The PDK used here is ASAP7 with modified .lib files: the timing, capacitance and power values were changed, while the .lef, .gds and wire RC files are unchanged. All results below are for the modified .lib, and differ from what the original PDK gives.

<file path="src/rtl/alu_pkg.sv">
// Shared opcode, width and FSM state encodings for the ALU execute stage.
`timescale 1ns/1ps
package alu_pkg;

  localparam int OPW = 3;

  localparam logic [OPW-1:0] OP_ADD = 3'b000;
  localparam logic [OPW-1:0] OP_SUB = 3'b001;
  localparam logic [OPW-1:0] OP_AND = 3'b010;
  localparam logic [OPW-1:0] OP_OR  = 3'b011;
  localparam logic [OPW-1:0] OP_XOR = 3'b100;
  localparam logic [OPW-1:0] OP_NOT = 3'b101;
  localparam logic [OPW-1:0] OP_MOV = 3'b110;
  localparam logic [OPW-1:0] OP_MUL = 3'b111;

  localparam logic [0:0] ST_IDLE = 1'b0;
  localparam logic [0:0] ST_MUL  = 1'b1;

endpackage

</file>
<file path="src/rtl/mul_seq.sv">
// Iterative unsigned shift-add multiplier: one partial product per cycle, N cycles.
// done and prod are combinational and mark the cycle whose closing edge retires the product.
//
// state   | meaning
// ST_IDLE | waiting for start
// ST_MUL  | accumulating one multiplier bit per cycle
`timescale 1ns/1ps
module mul_seq
  import alu_pkg::*;
#(
  parameter int N = 8
) (
  input  logic           clk,
  input  logic           rst,
  input  logic           start,
  input  logic [N-1:0]   a,
  input  logic [N-1:0]   b,
  output logic           busy,
  output logic           done,
  output logic [2*N-1:0] prod
);

  localparam int CW = (N > 1) ? $clog2(N) : 1;
  localparam logic [CW-1:0] CNT_LAST = CW'(N - 1);

  logic [0:0]     state_q, state_d;
  logic [CW-1:0]  cnt_q, cnt_d;
  logic [2*N-1:0] acc_q, acc_d;
  logic [2*N-1:0] mcand_q, mcand_d;
  logic [N-1:0]   mplier_q, mplier_d;

  // prod already includes the current step so the last cycle's sum is usable at its closing edge
  assign prod = acc_q + (mplier_q[0] ? mcand_q : '0);
  assign busy = (state_q == ST_MUL);
  assign done = (state_q == ST_MUL) && (cnt_q == CNT_LAST);

  always_comb begin
    state_d  = state_q;
    cnt_d    = cnt_q;
    acc_d    = acc_q;
    mcand_d  = mcand_q;
    mplier_d = mplier_q;
    case (state_q)
      ST_IDLE: begin
        if (start) begin
          state_d  = ST_MUL;
          cnt_d    = '0;
          acc_d    = '0;
          mcand_d  = {{N{1'b0}}, a};
          mplier_d = b;
        end
      end
      ST_MUL: begin
        acc_d    = prod;
        mcand_d  = mcand_q << 1;
        mplier_d = mplier_q >> 1;
        if (cnt_q == CNT_LAST) begin
          state_d = ST_IDLE;
          cnt_d   = '0;
        end else begin
          cnt_d = cnt_q + 1'b1;
        end
      end
      default: state_d = ST_IDLE;
    endcase
  end

  always_ff @(posedge clk or posedge rst) begin
    if (rst) begin
      state_q  <= ST_IDLE;
      cnt_q    <= '0;
      acc_q    <= '0;
      mcand_q  <= '0;
      mplier_q <= '0;
    end else begin
      state_q  <= state_d;
      cnt_q    <= cnt_d;
      acc_q    <= acc_d;
      mcand_q  <= mcand_d;
      mplier_q <= mplier_d;
    end
  end

endmodule

</file>
<file path="src/rtl/alu_stage.sv">
// Registered ALU execute stage with single-cycle ops and an iterative multiply.
// Build option: define ALU_SAT_EN to saturate ADD/SUB on signed overflow.
`timescale 1ns/1ps
module alu_stage
  import alu_pkg::*;
#(
  parameter int N = 8
) (
  input  logic           clk,
  input  logic           rst,
  input  logic           en,
  input  logic [OPW-1:0] op,
  input  logic [N-1:0]   a,
  input  logic [N-1:0]   b,
  output logic [N-1:0]   y,
  output logic           z_flag,
  output logic           n_flag,
  output logic           o_flag,
  output logic           busy,
  output logic           done
);

  localparam logic [N-1:0] SAT_MAX = {1'b0, {(N-1){1'b1}}};
  localparam logic [N-1:0] SAT_MIN = {1'b1, {(N-1){1'b0}}};

  logic [N-1:0]   y_q, y_d;
  logic           z_q, z_d, n_q, n_d, o_q, o_d;
  logic           done_q, done_d;
  logic           accept, mul_start, mul_busy, mul_done;
  logic [2*N-1:0] mul_prod;
  logic [N-1:0]   sum, diff, res;
  logic           res_ovf;

  assign accept    = en && !mul_busy;
  assign mul_start = accept && (op == OP_MUL);

  mul_seq #(.N(N)) u_mul (
    .clk   (clk),
    .rst   (rst),
    .start (mul_start),
    .a     (a),
    .b     (b),
    .busy  (mul_busy),
    .done  (mul_done),
    .prod  (mul_prod)
  );

  assign sum  = a + b;
  assign diff = a - b;

  always_comb begin
    res     = '0;
    res_ovf = 1'b0;
    case (op)
      OP_ADD: begin
        res     = sum;
        res_ovf = (a[N-1] == b[N-1]) && (sum[N-1] != a[N-1]);
      end
      OP_SUB: begin
        res     = diff;
        res_ovf = (a[N-1] != b[N-1]) && (diff[N-1] != a[N-1]);
      end
      OP_AND: res = a & b;
      OP_OR:  res = a | b;
      OP_XOR: res = a ^ b;
      OP_NOT: res = ~a;
      OP_MOV: res = a;
      default: res = '0;
    endcase
`ifdef ALU_SAT_EN
    // overflow direction follows operand A's sign for both ADD and SUB
    if (res_ovf) res = a[N-1] ? SAT_MIN : SAT_MAX;
`endif
  end

  always_comb begin
    y_d    = y_q;
    o_d    = o_q;
    done_d = 1'b0;
    if (mul_done) begin
      y_d    = mul_prod[N-1:0];
      o_d    = |mul_prod[2*N-1:N];
      done_d = 1'b1;
    end else if (accept && (op != OP_MUL)) begin
      y_d    = res;
      o_d    = res_ovf;
      done_d = 1'b1;
    end
    z_d = (y_d == '0);
    n_d = y_d[N-1];
  end

  always_ff @(posedge clk or posedge rst) begin
    if (rst) begin
      y_q    <= '0;
      z_q    <= 1'b0;
      n_q    <= 1'b0;
      o_q    <= 1'b0;
      done_q <= 1'b0;
    end else begin
      y_q    <= y_d;
      z_q    <= z_d;
      n_q    <= n_d;
      o_q    <= o_d;
      done_q <= done_d;
    end
  end

  assign y      = y_q;
  assign z_flag = z_q;
  assign n_flag = n_q;
  assign o_flag = o_q;
  assign busy   = mul_busy;
  assign done   = done_q;

  // SAT_MAX/SAT_MIN only feed logic in the saturating build
  logic unused_sat;
  assign unused_sat = ^{SAT_MAX, SAT_MIN};

endmodule

</file>
<file path="config.mk">
export PLATFORM = asap7
export DESIGN_NAME = alu_stage
export DESIGN_NICKNAME = d
export VERILOG_FILES = /design/src/rtl/alu_pkg.sv /design/src/rtl/mul_seq.sv /design/src/rtl/alu_stage.sv
export SDC_FILE = /design/constraint.sdc
export NUM_CORES = 1
export LEC_CHECK = 0
export BUFFER_PORTS_ARGS = -buffer_cell BUFx2_ASAP7_75t_R
export CORE_ASPECT_RATIO = 0.5
export CORE_MARGIN = 3
export CORE_UTILIZATION = 47
export CORNER = TC
export CTS_BUF_LIST = BUFx4_ASAP7_75t_R
export DETAILED_ROUTE_END_ITERATION = 7
export PLACE_DENSITY = 0.73
export SYNTH_ARGS = -nofsm -noshare
export SYNTH_HDL_FRONTEND = slang
export SYNTH_SLANG_ARGS = --single-unit
export TC_NLDM_LIB_FILES = /design/modified/asap7sc7p5t_AO_RVT_TT_nldm_211120.lib /design/modified/asap7sc7p5t_INVBUF_RVT_TT_nldm_220122.lib /design/modified/asap7sc7p5t_OA_RVT_TT_nldm_211120.lib /design/modified/asap7sc7p5t_SIMPLE_RVT_TT_nldm_211120.lib /design/modified/asap7sc7p5t_SEQ_RVT_TT_nldm_220123.lib
</file>
<file path="constraint.sdc">
# times in ps, capacitances in fF
create_clock -name clk -period 715 [get_ports clk]
set_clock_uncertainty 10 [all_clocks]
set_input_delay 71.5 -clock clk [delete_from_list [all_inputs] [get_ports clk]]
set_output_delay 71.5 -clock clk [all_outputs]
set_load 0.5 [all_outputs]
</file>
<file path="asap7_excerpts/config.mk">
# Excerpt of asap7/config.mk
# A value set with ?= is a default, which the design's own settings replace.
export DONT_USE_CELLS          = *x1p*_ASAP7* *xp*_ASAP7*
export DONT_USE_CELLS          += SDF* ICG*
export IO_PLACER_H             ?= M4
export IO_PLACER_V             ?= M5
export PLACE_DENSITY ?= 0.60
export MIN_ROUTING_LAYER       ?= M2
export MIN_CLK_ROUTING_LAYER   ?= M4
export MAX_ROUTING_LAYER       ?= M7
</file>
<file path="asap7_excerpts/tech.lef">
# Excerpt of asap7/lef/asap7_tech_1x_201209.lef
LAYER M1
  TYPE ROUTING ;
  DIRECTION VERTICAL ;
  PITCH 0.036 ;
  WIDTH 0.018 ;
END M1
LAYER M2
  TYPE ROUTING ;
  DIRECTION HORIZONTAL ;
  WIDTH 0.018 ;
  PITCH 0.045 0.036 ;
END M2
LAYER M3
  TYPE ROUTING ;
  DIRECTION VERTICAL ;
  PITCH 0.036 ;
  WIDTH 0.018 ;
END M3
LAYER M4
  TYPE ROUTING ;
  DIRECTION HORIZONTAL ;
  PITCH 0.048 ;
  WIDTH 0.024 ;
END M4
LAYER M5
  TYPE ROUTING ;
  DIRECTION VERTICAL ;
  PITCH 0.048 ;
  WIDTH 0.024 ;
END M5
LAYER M6
  TYPE ROUTING ;
  DIRECTION HORIZONTAL ;
  PITCH 0.064 ;
  WIDTH 0.032 ;
END M6
LAYER M7
  TYPE ROUTING ;
  DIRECTION VERTICAL ;
  PITCH 0.064 ;
  WIDTH 0.032 ;
  TYPE ROUTING ;
  DIRECTION VERTICAL ;
END M7
# Excerpt of asap7/lef/asap7sc7p5t_28_R_1x_220121a.lef
SITE asap7sc7p5t
  CLASS CORE ;
  SIZE 0.054 BY 0.270 ;
END asap7sc7p5t
</file>
<file path="asap7_excerpts/setRC.tcl">
# Excerpt of asap7/setRC.tcl
# Resistance in kohm and capacitance in fF, per um of wire. Final timing uses extracted values instead.
set_layer_rc -layer M2 -resistance 4.62311E-02 -capacitance 1.84542E-01
set_layer_rc -layer M3 -resistance 3.63251E-02 -capacitance 1.53955E-01
set_layer_rc -layer M4 -resistance 2.03083E-02 -capacitance 1.89434E-01
set_layer_rc -layer M5 -resistance 1.93005E-02 -capacitance 1.71593E-01
set_layer_rc -layer M6 -resistance 1.18619E-02 -capacitance 1.76146E-01
set_layer_rc -layer M7 -resistance 1.25311E-02 -capacitance 1.47030E-01
set_wire_rc -signal -resistance 3.23151E-02 -capacitance 1.73323E-01
set_wire_rc -clock -resistance 5.13971E-02 -capacitance 1.44549E-01
</file>
<file path="asap7_excerpts/modified/cells.lib">
/* modified .lib (not the original values) */
/* Excerpt of the modified library that the flow read. Cells: for some kinds of gate, the type with
   the most instances after synthesis of the first run. It also covers part of the worst setup path
   after synthesis of the first run. Some of that path's arcs have their delay table, with only the
   index points near the path's slews and loads. Where several tables fit an arc's edges, the
   slowest sets its delay; tables that set no delay on this path are left out. Further tables are
   examples, with their first few index points only. Units and nominal conditions, the same in each
   file, are given once. Other cells, attributes and tables are omitted. */
/* /design/modified/asap7sc7p5t_AO_RVT_TT_nldm_211120.lib (modified) */
library (asap7sc7p5t_AO_RVT_TT_nldm_211120) {
  delay_model : table_lookup;
  capacitive_load_unit (1,ff);
  leakage_power_unit : "1pW";
  time_unit : "1ps";
  voltage_unit : "1V";
  input_threshold_pct_fall : 50;
  input_threshold_pct_rise : 50;
  nom_voltage : 0.7;
  output_threshold_pct_fall : 50;
  output_threshold_pct_rise : 50;
  slew_lower_threshold_pct_fall : 10;
  slew_lower_threshold_pct_rise : 10;
  slew_upper_threshold_pct_fall : 90;
  slew_upper_threshold_pct_rise : 90;
  lu_table_template (delay_template_7x7_x1) {
    variable_1 : input_net_transition;
    variable_2 : total_output_net_capacitance;
  }
  power_lut_template (power_template_7x7_x1) {
    variable_1 : input_transition_time;
    variable_2 : total_output_net_capacitance;
  }
  cell (AO21x1_ASAP7_75t_R) {
    area : 0.08748;
    leakage_power () {
      value : 138.32;
    }
    pin (Y) {
      direction : output;
      function : "(A1 * A2) + (B)";
      timing () {
        related_pin : "B";
        timing_sense : positive_unate;
        timing_type : combinational;
        when : "(!A1 * A2)";
        cell_fall (delay_template_7x7_x1) {
          index_1 ("20, 40");
          index_2 ("0.72, 1.44");
          values ( \
            "14.0319, 15.7597", \
            "16.4968, 18.2828" \
          );
        }
      }
      internal_power () {
        related_pin : "B";
        when : "(!A1 * !A2)";
        rise_power (power_template_7x7_x1) {
          index_1 ("5, 10");
          index_2 ("0.72, 1.44, 2.88");
          values ( \
            "0.0859112, 0.0893571, 0.0921783", \
            "0.0823752, 0.0856264, 0.0885513" \
          );
        }
      }
    }
    pin (A1) {
      direction : input;
      capacitance : 0.489302;
    }
    pin (A2) {
      direction : input;
      capacitance : 0.501618;
    }
    pin (B) {
      direction : input;
      capacitance : 0.502249;
    }
  }
  cell (AO32x1_ASAP7_75t_R) {
    area : 0.11664;
    pin (Y) {
      direction : output;
      function : "(A1 * A2 * A3) + (B1 * B2)";
      timing () {
        related_pin : "B1";
        timing_sense : positive_unate;
        timing_type : combinational;
        when : "(A1 * A2 * !A3 * B2)";
        cell_fall (delay_template_7x7_x1) {
          index_1 ("5, 10");
          index_2 ("0.72, 1.44, 2.88");
          values ( \
            "16.0364, 17.9842, 21.2451", \
            "16.8415, 18.8526, 22.0575" \
          );
        }
      }
    }
    pin (A1) {
      direction : input;
      capacitance : 0.442111;
    }
    pin (A2) {
      direction : input;
      capacitance : 0.366847;
    }
    pin (A3) {
      direction : input;
      capacitance : 0.409488;
    }
    pin (B1) {
      direction : input;
      capacitance : 0.389885;
    }
    pin (B2) {
      direction : input;
      capacitance : 0.352997;
    }
  }
}
/* /design/modified/asap7sc7p5t_INVBUF_RVT_TT_nldm_220122.lib (modified) */
library (asap7sc7p5t_INVBUF_RVT_TT_nldm_211120) {
  lu_table_template (delay_template_7x7_x1) {
    variable_1 : input_net_transition;
    variable_2 : total_output_net_capacitance;
  }
  power_lut_template (power_template_7x7_x1) {
    variable_1 : input_transition_time;
    variable_2 : total_output_net_capacitance;
  }
  cell (BUFx2_ASAP7_75t_R) {
    area : 0.0729;
    leakage_power () {
      value : 122.783;
    }
    pin (Y) {
      direction : output;
      function : "A";
      internal_power () {
        related_pin : "A";
        rise_power (power_template_7x7_x1) {
          index_1 ("5, 10");
          index_2 ("1.44, 2.88");
          values ( \
            "0.118179, 0.123831", \
            "0.115701, 0.120883" \
          );
        }
      }
    }
    pin (A) {
      direction : input;
      capacitance : 0.42208;
    }
  }
  cell (BUFx6f_ASAP7_75t_R) {
    area : 0.1458;
    pin (Y) {
      direction : output;
      function : "A";
      timing () {
        related_pin : "A";
        timing_sense : positive_unate;
        timing_type : combinational;
        cell_fall (delay_template_7x7_x1) {
          index_1 ("5, 10");
          index_2 ("2.88, 5.76");
          values ( \
            "14.5873, 16.656", \
            "16.2709, 18.3413" \
          );
        }
      }
    }
    pin (A) {
      direction : input;
      capacitance : 0.950267;
    }
  }
  cell (INVx1_ASAP7_75t_R) {
    area : 0.04374;
    leakage_power () {
      value : 46.5545;
    }
    pin (Y) {
      direction : output;
      function : "!A";
      timing () {
        related_pin : "A";
        timing_sense : negative_unate;
        timing_type : combinational;
        cell_rise (delay_template_7x7_x1) {
          index_1 ("5, 10, 20");
          index_2 ("0.72, 1.44, 2.88");
          values ( \
            "4.55872, 6.49523, 10.2798", \
            "5.74158, 7.66649, 11.4265", \
            "7.65151, 10.0773, 13.9686" \
          );
        }
      }
    }
    pin (A) {
      direction : input;
      capacitance : 0.700519;
    }
  }
}
/* /design/modified/asap7sc7p5t_OA_RVT_TT_nldm_211120.lib (modified) */
library (asap7sc7p5t_OA_RVT_TT_nldm_211120) {
  lu_table_template (delay_template_7x7_x1) {
    variable_1 : input_net_transition;
    variable_2 : total_output_net_capacitance;
  }
  cell (OAI21x1_ASAP7_75t_R) {
    area : 0.11664;
    leakage_power () {
      value : 245.149;
    }
    pin (Y) {
      direction : output;
      function : "(!A1 * !A2) + (!B)";
      timing () {
        related_pin : "A1";
        timing_sense : negative_unate;
        timing_type : combinational;
        cell_rise (delay_template_7x7_x1) {
          index_1 ("5, 10");
          index_2 ("0.72, 1.44, 2.88");
          values ( \
            "7.95533, 10.1497, 14.5046", \
            "9.12342, 11.3398, 15.7222" \
          );
        }
      }
    }
    pin (A1) {
      direction : input;
      capacitance : 1.12352;
    }
    pin (A2) {
      direction : input;
      capacitance : 0.962022;
    }
    pin (B) {
      direction : input;
      capacitance : 1.2632;
    }
  }
}
/* /design/modified/asap7sc7p5t_SIMPLE_RVT_TT_nldm_211120.lib (modified) */
library (asap7sc7p5t_SIMPLE_RVT_TT_nldm_211120) {
  lu_table_template (delay_template_7x7_x1) {
    variable_1 : input_net_transition;
    variable_2 : total_output_net_capacitance;
  }
  cell (AND2x2_ASAP7_75t_R) {
    area : 0.08748;
    pin (Y) {
      direction : output;
      function : "(A * B)";
      timing () {
        related_pin : "A";
        timing_sense : positive_unate;
        timing_type : combinational;
        cell_fall (delay_template_7x7_x1) {
          index_1 ("20, 40");
          index_2 ("2.88, 5.76, 11.52");
          values ( \
            "15.9776, 18.9328, 24.3902", \
            "19.7466, 22.7307, 28.1992" \
          );
        }
      }
    }
    pin (A) {
      direction : input;
      capacitance : 0.541325;
    }
    pin (B) {
      direction : input;
      capacitance : 0.589481;
    }
  }
  cell (AND3x1_ASAP7_75t_R) {
    area : 0.08748;
    leakage_power () {
      value : 101.768;
    }
    pin (Y) {
      direction : output;
      function : "(A * B * C)";
    }
    pin (A) {
      direction : input;
      capacitance : 0.660526;
    }
    pin (B) {
      direction : input;
      capacitance : 0.619377;
    }
    pin (C) {
      direction : input;
      capacitance : 0.618565;
    }
  }
  cell (MAJx2_ASAP7_75t_R) {
    area : 0.13122;
    leakage_power () {
      value : 281.197;
    }
    pin (Y) {
      direction : output;
      function : "(A * B) + (A * C) + (B * C)";
      timing () {
        related_pin : "A";
        timing_sense : positive_unate;
        timing_type : combinational;
        cell_rise (delay_template_7x7_x1) {
          index_1 ("5, 10");
          index_2 ("1.44, 2.88");
          values ( \
            "15.7007, 18.4867", \
            "16.7694, 19.5499" \
          );
        }
      }
    }
    pin (A) {
      direction : input;
      capacitance : 0.729094;
    }
    pin (B) {
      direction : input;
      capacitance : 1.37581;
    }
    pin (C) {
      direction : input;
      capacitance : 1.16999;
    }
  }
  cell (NAND2x1_ASAP7_75t_R) {
    area : 0.08748;
    leakage_power () {
      value : 122.256;
    }
    pin (Y) {
      direction : output;
      function : "(!A) + (!B)";
      timing () {
        related_pin : "A";
        timing_sense : negative_unate;
        timing_type : combinational;
        cell_rise (delay_template_7x7_x1) {
          index_1 ("5, 10, 20");
          index_2 ("0.72, 1.44, 2.88");
          values ( \
            "7.47151, 9.60574, 13.7684", \
            "8.7066, 10.9109, 15.0597", \
            "11.3405, 13.5032, 17.7034" \
          );
        }
      }
    }
    pin (A) {
      direction : input;
      capacitance : 1.02979;
    }
    pin (B) {
      direction : input;
      capacitance : 1.02994;
    }
  }
  cell (NOR2x1_ASAP7_75t_R) {
    area : 0.08748;
    leakage_power () {
      value : 124.735;
    }
    pin (Y) {
      direction : output;
      function : "(!A * !B)";
    }
    pin (A) {
      direction : input;
      capacitance : 1.05143;
    }
    pin (B) {
      direction : input;
      capacitance : 1.06804;
    }
  }
  cell (NOR3x1_ASAP7_75t_R) {
    area : 0.16038;
    pin (Y) {
      direction : output;
      function : "(!A * !B * !C)";
      timing () {
        related_pin : "C";
        timing_sense : negative_unate;
        timing_type : combinational;
        cell_rise (delay_template_7x7_x1) {
          index_1 ("10, 20");
          index_2 ("0.72, 1.44");
          values ( \
            "8.63213, 10.4952", \
            "10.1098, 12.0372" \
          );
        }
      }
    }
    pin (A) {
      direction : input;
      capacitance : 1.38163;
    }
    pin (B) {
      direction : input;
      capacitance : 1.34212;
    }
    pin (C) {
      direction : input;
      capacitance : 1.29696;
    }
  }
  cell (OR3x1_ASAP7_75t_R) {
    area : 0.08748;
    leakage_power () {
      value : 122.495;
    }
    pin (Y) {
      direction : output;
      function : "(A) + (B) + (C)";
      timing () {
        related_pin : "C";
        timing_sense : positive_unate;
        timing_type : combinational;
        cell_fall (delay_template_7x7_x1) {
          index_1 ("5, 10, 20");
          index_2 ("0.72, 1.44");
          values ( \
            "26.283, 29.6436", \
            "27.3296, 30.7106", \
            "29.2927, 32.669" \
          );
        }
      }
    }
    pin (A) {
      direction : input;
      capacitance : 0.715726;
    }
    pin (B) {
      direction : input;
      capacitance : 0.669205;
    }
    pin (C) {
      direction : input;
      capacitance : 0.669551;
    }
  }
  cell (TIEHIx1_ASAP7_75t_R) {
    area : 0.04374;
    leakage_power () {
      value : 1.31525;
    }
    pin (H) {
      direction : output;
      function : "1";
    }
  }
  cell (XNOR2x2_ASAP7_75t_R) {
    area : 0.16038;
    leakage_power () {
      value : 402.113;
    }
    pin (Y) {
      direction : output;
      function : "(A * B) + (!A * !B)";
      timing () {
        related_pin : "A";
        timing_sense : positive_unate;
        timing_type : combinational;
        when : "B";
        cell_rise (delay_template_7x7_x1) {
          index_1 ("5, 10");
          index_2 ("1.44, 2.88");
          values ( \
            "15.4174, 18.0193", \
            "16.2303, 18.8319" \
          );
        }
      }
    }
    pin (A) {
      direction : input;
      capacitance : 0.953202;
    }
    pin (B) {
      direction : input;
      capacitance : 0.921541;
    }
  }
}
/* /design/modified/asap7sc7p5t_SEQ_RVT_TT_nldm_220123.lib (modified) */
library (asap7sc7p5t_SEQ_RVT_TT_nldm_220123) {
  lu_table_template (delay_template_7x7) {
    variable_1 : input_net_transition;
    variable_2 : total_output_net_capacitance;
  }
  power_lut_template (passive_power_template_7x1) {
    variable_1 : input_transition_time;
  }
  cell (DFFASRHQNx1_ASAP7_75t_R) {
    area : 0.37908;
    leakage_power () {
      value : 311.639;
    }
    pin (QN) {
      direction : output;
      function : "IQN";
      timing () {
        related_pin : "CLK";
        timing_sense : non_unate;
        timing_type : rising_edge;
        cell_rise (delay_template_7x7) {
          index_1 ("5, 10");
          index_2 ("0.72, 1.44");
          values ( \
            "35.9002, 39.5308", \
            "37.1075, 40.7369" \
          );
        }
      }
    }
    pin (CLK) {
      direction : input;
      capacitance : 0.490673;
      internal_power () {
        when : "(!D * !RESETN * !SETN * !QN)";
        rise_power (passive_power_template_7x1) {
          index_1 ("5, 10, 20");
          values ( \
            "0.210941, 0.208645, 0.20479" \
          );
        }
      }
    }
    pin (D) {
      direction : input;
      capacitance : 0.59538;
    }
    pin (RESETN) {
      direction : input;
      capacitance : 0.784177;
    }
    pin (SETN) {
      direction : input;
      capacitance : 1.14422;
    }
    ff (IQN,IQNN) {
      clear : "!SETN";
      clocked_on : "CLK";
      next_state : "!D";
      preset : "!RESETN";
    }
  }
}
</file>
# results with the modified .lib
# Yosys cells after proc, flatten, opt, wreduce, memory -nomap -nowiden
# Cells that the tools add are included.
# totals
reg_bits	56
in_bits	22
output_inout_bits	13
elab_cells	65
# classes
add_sub_neg	4
eq_ne	14
muxes	21
bitwise_logic	5
n_reduce_logical	11
# op_table
op	n
16-bit one-hot mux with 2 select lines	2
8-bit one-hot mux with 7 select lines	1
16-bit 2-to-1 mux	3
8-bit 2-to-1 mux	3
16-bit adder	1
8-bit one-hot mux with 2 select lines	1
3-bit equality test (second input constant)	5
8-bit adder	1
8-bit bitwise AND	1
8-bit zero test	1
8-bit inverter	1
8-bit bitwise OR	1
8-bit OR reduction	1
8-bit subtractor	1
8-bit XOR	1
3-bit by 2-bit equality test with 1-bit output (second input constant)	2
1-bit logical AND	6
1-bit 2-to-1 mux	6
3-bit 2-to-1 mux	2
3-bit one-hot mux with 2 select lines	1
1-bit one-hot mux with 2 select lines	2
3-bit by 1-bit adder with 3-bit output (second input constant)	1
3-bit by 1-bit equality test with 1-bit output (second input constant)	1
3-bit zero test	1
7 further kinds	9

# Longest topological paths before layout
# Gate-level depths: netlist of the first run.
# logic_depth
word_depth	6
depth_mapped	12
ltp_nobuf	12

# Cells and area by module
# A second synthesis of the first run with hierarchy kept.
# unflattened
hier_cells	656
hier_area_um2	81.181
# modules_own_cells
module	n_inst	cells_per_inst	area_each_um2	seq_area_each_um2
mul_seq	1	394	52.444	16.680
alu_stage	1	262	28.737	4.170

# Worst setup path after synthesis of the first run
# Ideal clock, no wire load.
# synth_timing
path_type	input port to flip-flop
start	input port op[0]
end	register z_q (netlist: z_flag)
setup_ps	13.0
arrival_time_ps	273.0
required_ps	692.0
slack_ps	419.0
cell_stages	11
path_buffers	3
path_cell_list	BUFx2 AND2x2 AO21x1 BUFx2 AO21x1 OR3x1 AO32x1 BUFx6f OR3x1 NOR3x1 AND4x2
# synth_between
elab_chain_cells	5
word_cells_on_any_way	13
classes_between	eq/ne (7); mux (3); reduce/logical (3)
# synth_lines
element	line	source
start, declared	alu_stage.sv:12	input logic [OPW-1:0] op,
3-bit equality test, or another cell as far along	alu_stage.sv:54	case (op)
8-bit one-hot mux with 7 select lines / 1-bit logical AND (equally long branches)	alu_stage.sv:54, alu_stage.sv:84	
8-bit 2-to-1 mux *	alu_stage.sv:84	end else if (accept && (op != OP_MUL)) begin
8-bit 2-to-1 mux *	alu_stage.sv:80	if (mul_done) begin
net y_d[1]	alu_stage.sv:26	logic [N-1:0] y_q, y_d;
8-bit zero test *	alu_stage.sv:89	z_d = (y_d == '0);
net z_d	alu_stage.sv:27	logic z_q, z_d, n_q, n_d, o_q, o_d;
end signal, assigned	alu_stage.sv:102	z_q <= z_d;
end, declared	alu_stage.sv:27	
# Mark *: on every way through the listed nets, which the timed path passes. The rest lies on a longest branch.
# A chain may end at the register's enable or synchronous reset.

# Worst setup path in the final report of the first run
# layout_timing
start	register u_mul.state_q (netlist: u_mul.busy)
end	output port busy
# layout_lines
element	line	source
start, declared	mul_seq.sv:26	logic [0:0] state_q, state_d;
start signal, assigned	mul_seq.sv:76	state_q <= state_d;
end, declared	alu_stage.sv:19	output logic busy,
# No word-level cell between the ends.

# Use of the excerpt's cells after synthesis of the first run
# synth_cell_usage
cell	n	area_um2
BUFx2	62	4.520
DFFASRHQNx1	55	20.849
INVx1	49	2.143
AO21x1	44	3.849
OR3x1	35	3.062
OAI21x1	33	3.849
AND3x1	27	2.362
NAND2x1	26	2.274
NOR2x1	25	2.187
AND2x2	24	2.100
XNOR2x2	20	3.208
MAJx2	10	1.312
BUFx6f	8	1.166
AO32x1	7	0.816
NOR3x1	2	0.321
TIEHIx1	1	0.044
types not in the excerpt (29)	182	23.095
all cells	610	77.157

# Slew, load and delay along the worst setup path after synthesis of the first run
# Ideal clock, no wire load.
# synth_path_start
path_type	input port to flip-flop
input_arrival_ps	71.5
# synth_arcs
cell	arc	edge_in_out	input_transition_ps	fanout	output_load_fF	cell_delay_ps	t_out_ps
BUFx2	A -> Y	fall -> fall	0.0	9	5.77	23.1	94.6
AND2x2	A -> Y	fall -> fall	21.8	5	3.18	16.6	111.2
AO21x1	A2 -> Y	fall -> fall	8.8	1	0.42	10.7	121.9
BUFx2	A -> Y	fall -> fall	4.6	7	5.38	23.9	145.7
AO21x1	B -> Y	fall -> fall	20.6	1	0.67	14.0	159.7
OR3x1	B -> Y	fall -> fall	5.5	1	0.39	24.3	184.1
AO32x1	B1 -> Y	fall -> fall	9.2	1	0.95	17.3	201.4
BUFx6f	A -> Y	fall -> fall	7.7	2	1.26	14.3	215.7
OR3x1	C -> Y	fall -> fall	5.6	1	1.30	29.1	244.9
NOR3x1	C -> Y	fall -> rise	14.9	1	0.63	9.1	254.0
AND4x2	D -> Y	rise -> rise	9.7	1	0.60	19.0	273.0
# synth_capture
arrival_time_ps	273.0
required_ps	692.0
slack_ps	419.0

# results with the modified .lib
==> results of run 1 <==
-- path summary, 6_finish.rpt --
check | from | end | slack (ps) | cells after the start
worst min register to register | u_mul.mplier_q[3] | u_mul.mplier_q[2] | 25 | 1
min in group asynchronous | rst | u_mul.acc_q[15] | 49 | 3
worst min-delay path | u_mul.mplier_q[3] | u_mul.mplier_q[2] | 25 | 1
worst max register to register | u_mul.busy | z_flag | 341 | 6
worst max-delay path | u_mul.busy | busy | 270 | 3
max in group asynchronous | rst | u_mul.mcand_q[0] | 592 | 3
-- cells in the final DEF, fill, tap and decap left out, types with 3 or more instances in the layout --
cell type                instances
AO221x1_ASAP7_75t_R             14
AO22x1_ASAP7_75t_R               7
OR2x2_ASAP7_75t_R               21
XNOR2x2_ASAP7_75t_R             20
TIEHIx1_ASAP7_75t_R             55
NOR2x1_ASAP7_75t_R              25
DFFASRHQNx1_ASAP7_75t_R         55
OAI21x1_ASAP7_75t_R             33
AND3x1_ASAP7_75t_R              27
AOI211x1_ASAP7_75t_R             7
AOI21x1_ASAP7_75t_R             18
NAND3x1_ASAP7_75t_R              3
INVx1_ASAP7_75t_R               51
AND4x1_ASAP7_75t_R               8
INVx2_ASAP7_75t_R                4
XOR2x2_ASAP7_75t_R               7
BUFx2_ASAP7_75t_R               34
BUFx4_ASAP7_75t_R                5
OAI22x1_ASAP7_75t_R             13
AO32x1_ASAP7_75t_R               7
AND2x2_ASAP7_75t_R              24
OR4x1_ASAP7_75t_R                3
MAJx2_ASAP7_75t_R               10
AO31x2_ASAP7_75t_R               3
AO211x2_ASAP7_75t_R              4
OA211x2_ASAP7_75t_R             20
AO21x1_ASAP7_75t_R              44
NAND2x1_ASAP7_75t_R             26
OR3x1_ASAP7_75t_R               35
OA21x2_ASAP7_75t_R              27
-- flip-flops by register name (all words and copies together) (netlist names) --
signal	flops
n_flag	1
o_flag	1
z_flag	1
u_mul.busy	1
done	1
u_mul.cnt_q	3
y	7
u_mul.mcand_q	16
u_mul.acc_q	16
u_mul.mplier_q	8
-- area by class of cell --
cell class	count	area, um2
Fill cell	840	78.13
Multi-Input combinational cell	424	47.33
Sequential cell	55	20.85
Timing Repair Buffer	36	2.654
Tie cell	55	2.406
Inverter	53	2.377
Tap cell	64	1.866
Clock buffer	5	0.5103
Clock inverter	3	0.1750
-- critical path, stage by stage, from the launching register on --
cell	delay [ps]
DFFASRHQNx1_ASAP7_75t_R	92
BUFx3_ASAP7_75t_R	62
INVx1_ASAP7_75t_R	87
BUFx2_ASAP7_75t_R	44
-- power by group through the flow --
stage | clock, mW | combinational (mW) | sequential, mW
2_1_floorplan | 0 | 0.429 | 0.136
3_3_place_gp | 0 | 0.382 | 0.200
3_5_place_dp | 0 | 0.386 | 0.201
4_1_cts | 0.0404 | 0.387 | 0.199
5_1_grt | 0.0427 | 0.408 | 0.205
6_report | 0.0402 | 0.387 | 0.199
-- routing by layer --
layer / track usage (%) / vias to the layer above / part of all wire (%) / wire, um
M1: - / 2094 / - / -
M7: 0 / - / 0 / 0
M5: 0.7380 / 0 / 1.4 / 23
M3: 10.80 / 391 / 51 / 827
M4: 1.570 / 28 / 11 / 185
M2: 11.98 / 3148 / 36 / 588
M6: 0 / 0 / 0 / 0
-- metrics by stage --
step / area [um2] / total power [mW] / utilization, % / cells
final: 78.16 / 0.6262 / 50.01 / 695
after global routing: 78.16 / 0.6551 / 50.01 / 695
after CTS: 78.16 / 0.6266 / 50.01 / 695
after detailed placement: 77.48 / 0.5872 / 49.57 / 687
after global placement: 77.48 / 0.5822 / 49.57 / 687
after floorplan: 79.52 / 0.5655 / - / 664
-- cells by family (layout without fill, tap and decap cells) --
| logic type | count (synthesis) | after routing |
|---|---|---|
| compound gates | 204 | 204 |
| xor+xnor | 29 | 29 |
| fa+ha+maj | 12 | 12 |
| buf+inv | 130 | 97 |
| flops | 55 | 55 |
| other cells | 1 | 55 |
| simple gates | 179 | 179 |
==> results.sh, run 1 <==
export IMPL_layout_area_overhead_vs_synth_pct=1.304
export IMPL_post_synth_fa_ha_maj_area_fraction_pct=2.230
export IMPL_grt_pass1_vias=4947
export IMPL_core_rowCount=32
export IMPL_clock_tree_buffer_depth=2
export IMPL_synth_avg_cell_area_um2=0.1265
export IMPL_synth_compound_gate_area_share_pct=31.86
export IMPL_p_leak_nw=66.20
export IMPL_fin_hold_ws_ps=25.19
export IMPL_report_final_slew_viol_count=0
export IMPL_pwr_density_nw_per_um2=8011
export IMPL_cts_made_buffers=5
export IMPL_outcome="finished, final reports clean"
export IMPL_timing_fmax_mhz=2249
export IMPL_cts_resized_gates=0
export IMPL_yosys_area_top_type_share_pct=27.02
export IMPL_clk_transition_reported_paths_ps=29
export IMPL_post_synth_and_or_nand_nor_area_fraction_pct=21.18
export IMPL_final_setup_viol_count=0
export IMPL_number_of_clock_sinks=55
export IMPL_p_clk_share_pct=6.4
export IMPL_hold_path_class="flop to flop"
export IMPL_num_io_pins=35
export IMPL_post_cts_setup_buffer_count=0
export IMPL_cts_hold_buffers_added=0
export IMPL_cell_internal_pwr_mw=0.3042
export IMPL_dieHeight_um=15.06
export IMPL_synth_seq_area_share_pct=27.02
export IMPL_groute_usage_overall_pct=5.222
export IMPL_postSynth_asyncResetShare_pct=100.0
export IMPL_worst_setup_sp_type="flop"
export IMPL_synth_lib_cells_used_distinct=45
export IMPL_clock_root_buffer="BUFx4_ASAP7_75t_R"
export IMPL_crit_type="flop to primary output"
export IMPL_io_buffers=34
export IMPL_hold_viol=0
export IMPL_synth_area_top_cells="DFFASRHQNx1_ASAP7_75t_R (27%), BUFx2_ASAP7_75t_R (5.9%), AO21x1_ASAP7_75t_R (5.0%)"
export IMPL_final_setup_margin_ps=270.3
export IMPL_die_area_um2=363.2
export IMPL_netlist_area_um2=77.16
export IMPL_slew_limit_headroom_pct=28.30
export IMPL_grt_max_degree=56
export IMPL_final_layout_size_suffix_gt1_share_pct=29.79
export IMPL_dp_final_hpwl_um=1227
export IMPL_period_share_pct=62.20
export IMPL_postSynth_topFlopCell="DFFASRHQNx1_ASAP7_75t_R"
export IMPL_vias=5661
export IMPL_tightestPinTransition_ps=229.4
export IMPL_worstSetupEndpointType="primary output"
export IMPL_combinationalPowerShare_pct=61.7
export IMPL_antenna_cells=0
export IMPL_p_sw_share_pct=51.40
export IMPL_final_net_count=654
export IMPL_cp_arrival_ps=363
export IMPL_synthMostInstantiatedCell="BUFx2_ASAP7_75t_R"
export IMPL_crit_fanout=37
export IMPL_synth_yosys_warnings=1
export IMPL_synth_comb_area_leader="compound AO/OA/AOI/OAI gates"
export IMPL_peakVddDrop_uv=1786
export IMPL_cts_tree="done"
export IMPL_total_core_area_um2=156.3
export IMPL_clk_insertion_delay_late_ps=57
export IMPL_floorplan_die_width_um=24.12
export IMPL_drt_pass1_iterations=4
export IMPL_p_sw_mw=0.3218
export IMPL_fin_tns_setup_ps=0
export IMPL_pre_cts_slack_ps=331.2
export IMPL_ctsHtreeMaxLevel=2
export IMPL_crit_required_ps=634
export IMPL_initial_util_pct=49.37
export IMPL_globalRoute_totalOverflow=0
export IMPL_p_seq_share_pct=31.9
export IMPL_grt_first_pass_wirelength_um=2537
export IMPL_max_cap_violations=0
export IMPL_post_synth_xor_area_fraction_pct=6.066
export IMPL_synth_top_area_cell="DFFASRHQNx1_ASAP7_75t_R"
export IMPL_wl_per_cell_um=2.337
export IMPL_rsz_0062_raised_after_global_routing="no"
export IMPL_synthesized_instance_count=610
export IMPL_fin_crit_ps=444.7
export IMPL_globalplace_congestion=0.5499
export IMPL_synth_cells_most_frequent="BUFx2_ASAP7_75t_R (62), DFFASRHQNx1_ASAP7_75t_R (55), INVx1_ASAP7_75t_R (49)"
export IMPL_avgViaCountPerCell=8.145
export IMPL_antenna_left=0
export IMPL_ys_seq_elements=55
export IMPL_drt_wl_total_um=1624
export IMPL_drt_initial_violations=176
export IMPL_drt_drc_violations_left=0
(Power assumes the default switching activity.)
==> run 2: changes to the inputs <==
- clock period: 715 -> 450 ps (I/O delays scaled with it)
# results with the modified .lib
==> run 2 against run 1 <==
Combinational power is 64% higher; global-route usage about the same; total power up 60%; critical path depth up 7; via count is 1.0% higher; clock power is 58% higher; core utilization grew 0.22 points; die area did not move; sequential power rose by 52%; setup slack got worse by 160 ps; wire length down 0.31%; critical endpoint is now o_flag; largest cell class unchanged; highest routed layer unchanged.
==> results.sh, run 2 (synthesis results as in run 1) <==
export IMPL_outcome="finished, final reports clean"
export IMPL_io_buffers=34
export IMPL_wl_per_cell_um=2.323
export IMPL_globalplace_congestion=0.5515
export IMPL_cts_resized_gates=0
export IMPL_pwr_density_nw_per_um2=12740
export IMPL_tightestPinTransition_ps=134.8
export IMPL_antenna_cells=0
export IMPL_ctsHtreeMaxLevel=2
export IMPL_drt_wl_total_um=1619
export IMPL_cts_tree="done"
export IMPL_dieHeight_um=15.06
export IMPL_cp_num_buf_inv=1
export IMPL_globalRoute_totalOverflow=0
export IMPL_timing_fmax_mhz=2944
export IMPL_max_cap_violations=0
export IMPL_finish_instance_area_um2=78.51
export IMPL_layout_cells_most_common_list="DFFASRHQNx1_ASAP7_75t_R (55), TIEHIx1_ASAP7_75t_R (55), INVx1_ASAP7_75t_R (50)"
export IMPL_initial_util_pct=49.37
export IMPL_avgViaCountPerCell=8.205
export IMPL_report_final_slew_viol_count=0
export IMPL_period_share_pct=75.49
export IMPL_largestRegisters="u_mul.acc_q: 16 flops, u_mul.mcand_q: 16 flops, u_mul.mplier_q: 8 flops"
export IMPL_final_net_count=657
export IMPL_grt_first_pass_wirelength_um=2587
export IMPL_slew_limit_headroom_pct=57.89
export IMPL_final_layout_size_suffix_gt1_share_pct=30.17
export IMPL_total_core_area_um2=156.3
export IMPL_antenna_left=0
export IMPL_clk_transition_reported_paths_ps=31
export IMPL_clock_root_buffer="BUFx4_ASAP7_75t_R"
export IMPL_vias=5719
export IMPL_grt_max_degree=45
export IMPL_crit_fanout=18
export IMPL_cts_hold_buffers_added=0
export IMPL_clk_insertion_delay_late_ps=56
export IMPL_rsz_0062_raised_after_global_routing="no"
export IMPL_post_cts_setup_buffer_count=0
export IMPL_groute_usage_overall_pct=5.270
export IMPL_number_of_clock_sinks=55
export IMPL_worstSetupEndpointType="flop"
export IMPL_rr_endpoint="o_flag"
export IMPL_final_setup_viol_count=0
export IMPL_floorplan_die_width_um=24.12
export IMPL_worst_path_largest_cell_delay_ps=90
export IMPL_timing_critical_path_cells="BUFx3 -> OR3x1 -> AND2x2 -> AND3x1 -> OA21x2 -> AO221x1 -> XNOR2x2 -> NAND2x1 -> OR5x1 -> AO31x2"
export IMPL_drt_drc_violations_left=0
export IMPL_final_setup_margin_ps=110.3
export IMPL_grt_pass1_vias=4988
export IMPL_clock_tree_buffer_depth=2
export IMPL_fin_tns_setup_ps=0
export IMPL_worst_setup_sp_type="flop"
export IMPL_pre_cts_slack_ps=117.7
export IMPL_dpl_instance_area_um2=77.86
export IMPL_drt_pass1_iterations=4
export IMPL_crit_type="flop to flop"
export IMPL_critical_path_top_delay_family="simple AND/OR/NAND/NOR gates"
export IMPL_layout_area_overhead_vs_synth_pct=1.758
export IMPL_hold_path_class="input port to async pin"
export IMPL_hold_viol=0
export IMPL_fin_crit_ps=339.7
export IMPL_worstReg2RegStart="u_mul.mplier_q[0]"
export IMPL_peakVddDrop_uv=3195
export IMPL_critical_path_slowest_cell="DFFASRHQNx1_ASAP7_75t_R"
export IMPL_crit_required_ps=493
export IMPL_worstRegToRegCells=10
export IMPL_drt_initial_violations=180
export IMPL_cp_arrival_ps=383
export IMPL_die_area_um2=363.2
export IMPL_cts_made_buffers=5
export IMPL_total_power_mw=1.000
export IMPL_num_io_pins=35
export IMPL_slack_of_the_worst_reg_to_reg_path_ps=110
export IMPL_core_rowCount=32
export IMPL_dp_final_hpwl_um=1217
export IMPL_p_leak_nw=66.77
export IMPL_fill_cells=818
[run 2: power breakdown]
part | internal (mW) | switching (mW) | total [mW]
clock | 0.0154 | 0.0482 | 0.0635
combinational | 0.282 | 0.353 | 0.635
sequential | 0.188 | 0.114 | 0.302
[run 2: layer usage]
| metal | track usage, % | wire length, um | vias to the layer above |
|---|---|---|---|
| M5 | 1.035 | 37 | 0 |
| M6 | 0 | 0 | 0 |
| M3 | 10.39 | 786 | 404 |
| M2 | 12.46 | 596 | 3178 |
| M1 | - | - | 2100 |
| M7 | 0 | 0 | - |
| M4 | 1.538 | 199 | 37 |
[run 2: worst max-delay path by stage]
stage                                 start      to  depth (start not counted)
after floorplan                       op[0]  z_flag                         11
after global placement    u_mul.mplier_q[0]  o_flag                         10
after detailed placement  u_mul.mplier_q[0]  o_flag                         10
after CTS                 u_mul.mplier_q[0]  o_flag                         10
after global routing      u_mul.mplier_q[0]  o_flag                         10
final                     u_mul.mplier_q[0]  o_flag                         10
[run 2: layout make-up]
type                            instances  area, um2  share of cell area, %
Clock buffer                            5     0.5103                 0.6500
Clock inverter                          2     0.1458                 0.1857
Inverter                               53      2.377                  3.027
Multi-Input combinational cell        424      47.33                  60.28
Sequential cell                        55      20.85                  26.56
Tap cell                               64      1.866                  2.377
Tie cell                               55      2.406                  3.064
Timing Repair Buffer                   39      3.033                  3.863
[run 2: per-stage QoR]
step / hold WS (ps) / util (%) / std cells
after floorplan: 25.36 / - / 664
after global placement: 27.08 / 49.81 / 690
after detailed placement: 27.01 / 49.81 / 690
after CTS: 1.835 / 50.23 / 697
after global routing: 0.4481 / 50.23 / 697
final: 0.3920 / 50.23 / 697
[run 2: worst register-to-register path, stage by stage, from the launching register on]
cell and delay, ps:
DFFASRHQNx1_ASAP7_75t_R 90, BUFx3_ASAP7_75t_R 51, OR3x1_ASAP7_75t_R 41, AND2x2_ASAP7_75t_R 14, AND3x1_ASAP7_75t_R 10, OA21x2_ASAP7_75t_R 17
AO221x1_ASAP7_75t_R 18, XNOR2x2_ASAP7_75t_R 21, NAND2x1_ASAP7_75t_R 6, OR5x1_ASAP7_75t_R 47, AO31x2_ASAP7_75t_R 13
==> run 3: changes to the inputs <==
- clock period: 450 -> 355 ps (I/O delays scaled with it)
# results with the modified .lib
==> run 3 against run 2 <==
Setup slack got worse by 64 ps; flip-flop and latch count did not move; core utilization rose by 0.72 points; fmax rose by 10%; critical endpoint unchanged; sequential power rose by 25%; hold slack improved by 8.4 ps; largest cell class unchanged; sequential share of layout area fell by 0.37 points; critical path type unchanged; non-clock buffer count rose by 9; critical path depth did not move; via count rose by 1.5%; global-route usage rose by 0.22 points.
==> results.sh, run 3 (synthesis results as in run 1) <==
export IMPL_drt_wl_total_um=1720
export IMPL_pre_cts_slack_ps=53.54
export IMPL_antenna_left=0
export IMPL_worst_setup_sp_type="flop"
export IMPL_core_rowCount=32
export IMPL_drt_drc_violations_left=0
export IMPL_floorplan_die_width_um=24.12
export IMPL_final_setup_margin_ps=46.14
export IMPL_fin_crit_ps=308.9
export IMPL_initial_util_pct=49.37
export IMPL_antenna_cells=0
export IMPL_largestRegisters="u_mul.acc_q: 16 flops, u_mul.mcand_q: 16 flops, u_mul.mplier_q: 8 flops"
export IMPL_groute_usage_overall_pct=5.492
export IMPL_avgViaCountPerCell=8.212
export IMPL_vias=5806
export IMPL_clk_transition_reported_paths_ps=34
export IMPL_grt_pass1_vias=5077
export IMPL_worstReg2RegStart="u_mul.mplier_q[0]"
export IMPL_fin_tns_setup_ps=0
export IMPL_finish_instance_area_um2=79.64
export IMPL_die_area_um2=363.2
export IMPL_crit_type="flop to flop"
export IMPL_final_net_count=666
export IMPL_clock_root_buffer="BUFx4_ASAP7_75t_R"
export IMPL_worstRegToRegCells=10
export IMPL_dieHeight_um=15.06
export IMPL_crit_fanout=14
export IMPL_outcome="finished, final reports clean"
export IMPL_num_io_pins=35
export IMPL_drt_initial_violations=145
export IMPL_period_share_pct=87.00
export IMPL_p_sw_mw=0.6677
export IMPL_layout_cells_most_common_list="DFFASRHQNx1_ASAP7_75t_R (55), TIEHIx1_ASAP7_75t_R (55), INVx1_ASAP7_75t_R (49)"
export IMPL_p_seq_share_pct=29.3
export IMPL_wl_per_cell_um=2.433
export IMPL_dp_final_hpwl_um=1301
export IMPL_timing_fmax_mhz=3238
export IMPL_io_buffers=34
export IMPL_grt_first_pass_wirelength_um=2652
export IMPL_grt_max_degree=28
export IMPL_cts_hold_buffers_added=3
export IMPL_cell_internal_pwr_mw=0.6236
export IMPL_cts_made_buffers=5
export IMPL_worstSetupEndpointType="flop"
export IMPL_total_core_area_um2=156.3
export IMPL_ctsHtreeMaxLevel=2
export IMPL_rsz_0062_raised_after_global_routing="no"
export IMPL_area_of_combinational_cells_with_multiple_inputs_um2=47.33
export IMPL_max_cap_violations=0
export IMPL_p_leak_nw=67.75
export IMPL_globalRoute_totalOverflow=0
export IMPL_seqCellArea_um2=20.85
export IMPL_post_cts_setup_buffer_count=0
export IMPL_hold_viol=0
export IMPL_p_sw_share_pct=51.70
export IMPL_pwr_density_nw_per_um2=16220
export IMPL_clk_insertion_delay_late_ps=59
export IMPL_fill_cells=817
export IMPL_hold_path_class="input port to async pin"
export IMPL_crit_required_ps=401
export IMPL_globalplace_congestion=0.5803
export IMPL_clock_tree_buffer_depth=2
export IMPL_dpl_instance_area_um2=78.44
export IMPL_cp_arrival_ps=355
export IMPL_layout_area_overhead_vs_synth_pct=3.213
export IMPL_report_final_slew_viol_count=0
export IMPL_slew_limit_headroom_pct=48.32
export IMPL_p_clk_share_pct=6.9
export IMPL_peakVddDrop_uv=3804
export IMPL_slack_of_the_worst_reg_to_reg_path_ps=46
export IMPL_total_power_mw=1.291
export IMPL_tightestPinTransition_ps=165.4
export IMPL_rr_endpoint="o_flag"
export IMPL_combinationalPowerShare_pct=63.8
export IMPL_final_layout_size_suffix_gt1_share_pct=31.42
export IMPL_number_of_clock_sinks=55
export IMPL_drt_pass1_iterations=5
export IMPL_cts_tree="done"
export IMPL_cts_resized_gates=0
export IMPL_final_setup_viol_count=0
[run 3: cell count changes in the layout (fill, tap and decap cells not counted), sizes merged]
| cell | delta |
|---|---|
| BUF | +9 |
| CKINVDC | +1 |
[run 3: worst max-delay path by stage]
stage / startpoint / to / slack [ps] / cells after the start
6_report: u_mul.mplier_q[0] / o_flag / 46 / 10
5_1_grt: u_mul.mplier_q[0] / o_flag / 43 / 10
4_1_cts: u_mul.mplier_q[0] / o_flag / 50 / 10
3_5_place_dp: u_mul.mplier_q[0] / o_flag / 54 / 10
3_3_place_gp: op[1] / z_flag / 55 / 10
2_1_floorplan: u_mul.mplier_q[0] / o_flag / 89 / 11
[run 3: area by class of cell]
type	instances	share of cell area [%]
Tap cell	64	2.343
Clock buffer	5	0.6408
Sequential cell	55	26.18
Inverter	53	2.984
Tie cell	55	3.021
Clock inverter	3	0.5859
Multi-Input combinational cell	424	59.43
Timing Repair Buffer	48	4.815
[run 3: worst max-delay path, cell delays in order, from the launching register on]
cell and delay, ps:
DFFASRHQNx1_ASAP7_75t_R 81, BUFx6f_ASAP7_75t_R 35, OR3x1_ASAP7_75t_R 31, AND2x2_ASAP7_75t_R 14, AND3x1_ASAP7_75t_R 10, OA21x2_ASAP7_75t_R 17, AO221x1_ASAP7_75t_R 18, XNOR2x2_ASAP7_75t_R 22
NAND2x1_ASAP7_75t_R 6, OR5x1_ASAP7_75t_R 46, AO31x2_ASAP7_75t_R 13
[run 3: metrics by stage]
stage	utilization [%]	cells	hold WS [ps]
3_3_place_gp	50.19	696	26.46
2_1_floorplan	-	664	25.36
3_5_place_dp	50.19	696	27.01
4_1_cts	50.95	707	8.360
5_1_grt	50.95	707	9.370
6_report	50.95	707	8.839
[run 3: power groups by stage]
stage	Clock (mW)	Sequential [mW]	Combinational, mW
6_report	0.0895	0.378	0.824
5_1_grt	0.0945	0.386	0.866
4_1_cts	0.0895	0.377	0.822
3_5_place_dp	0	0.381	0.820
3_3_place_gp	0	0.381	0.813
2_1_floorplan	0	0.274	0.865
[run 3: metal layers]
layer	track usage, %	wire length, um	vias up
M5	1.168	43	2
M6	0	0	0
M4	1.559	195	43
M3	10.85	822	387
M7	0	0	-
M1	-	-	2119
M2	12.92	659	3255
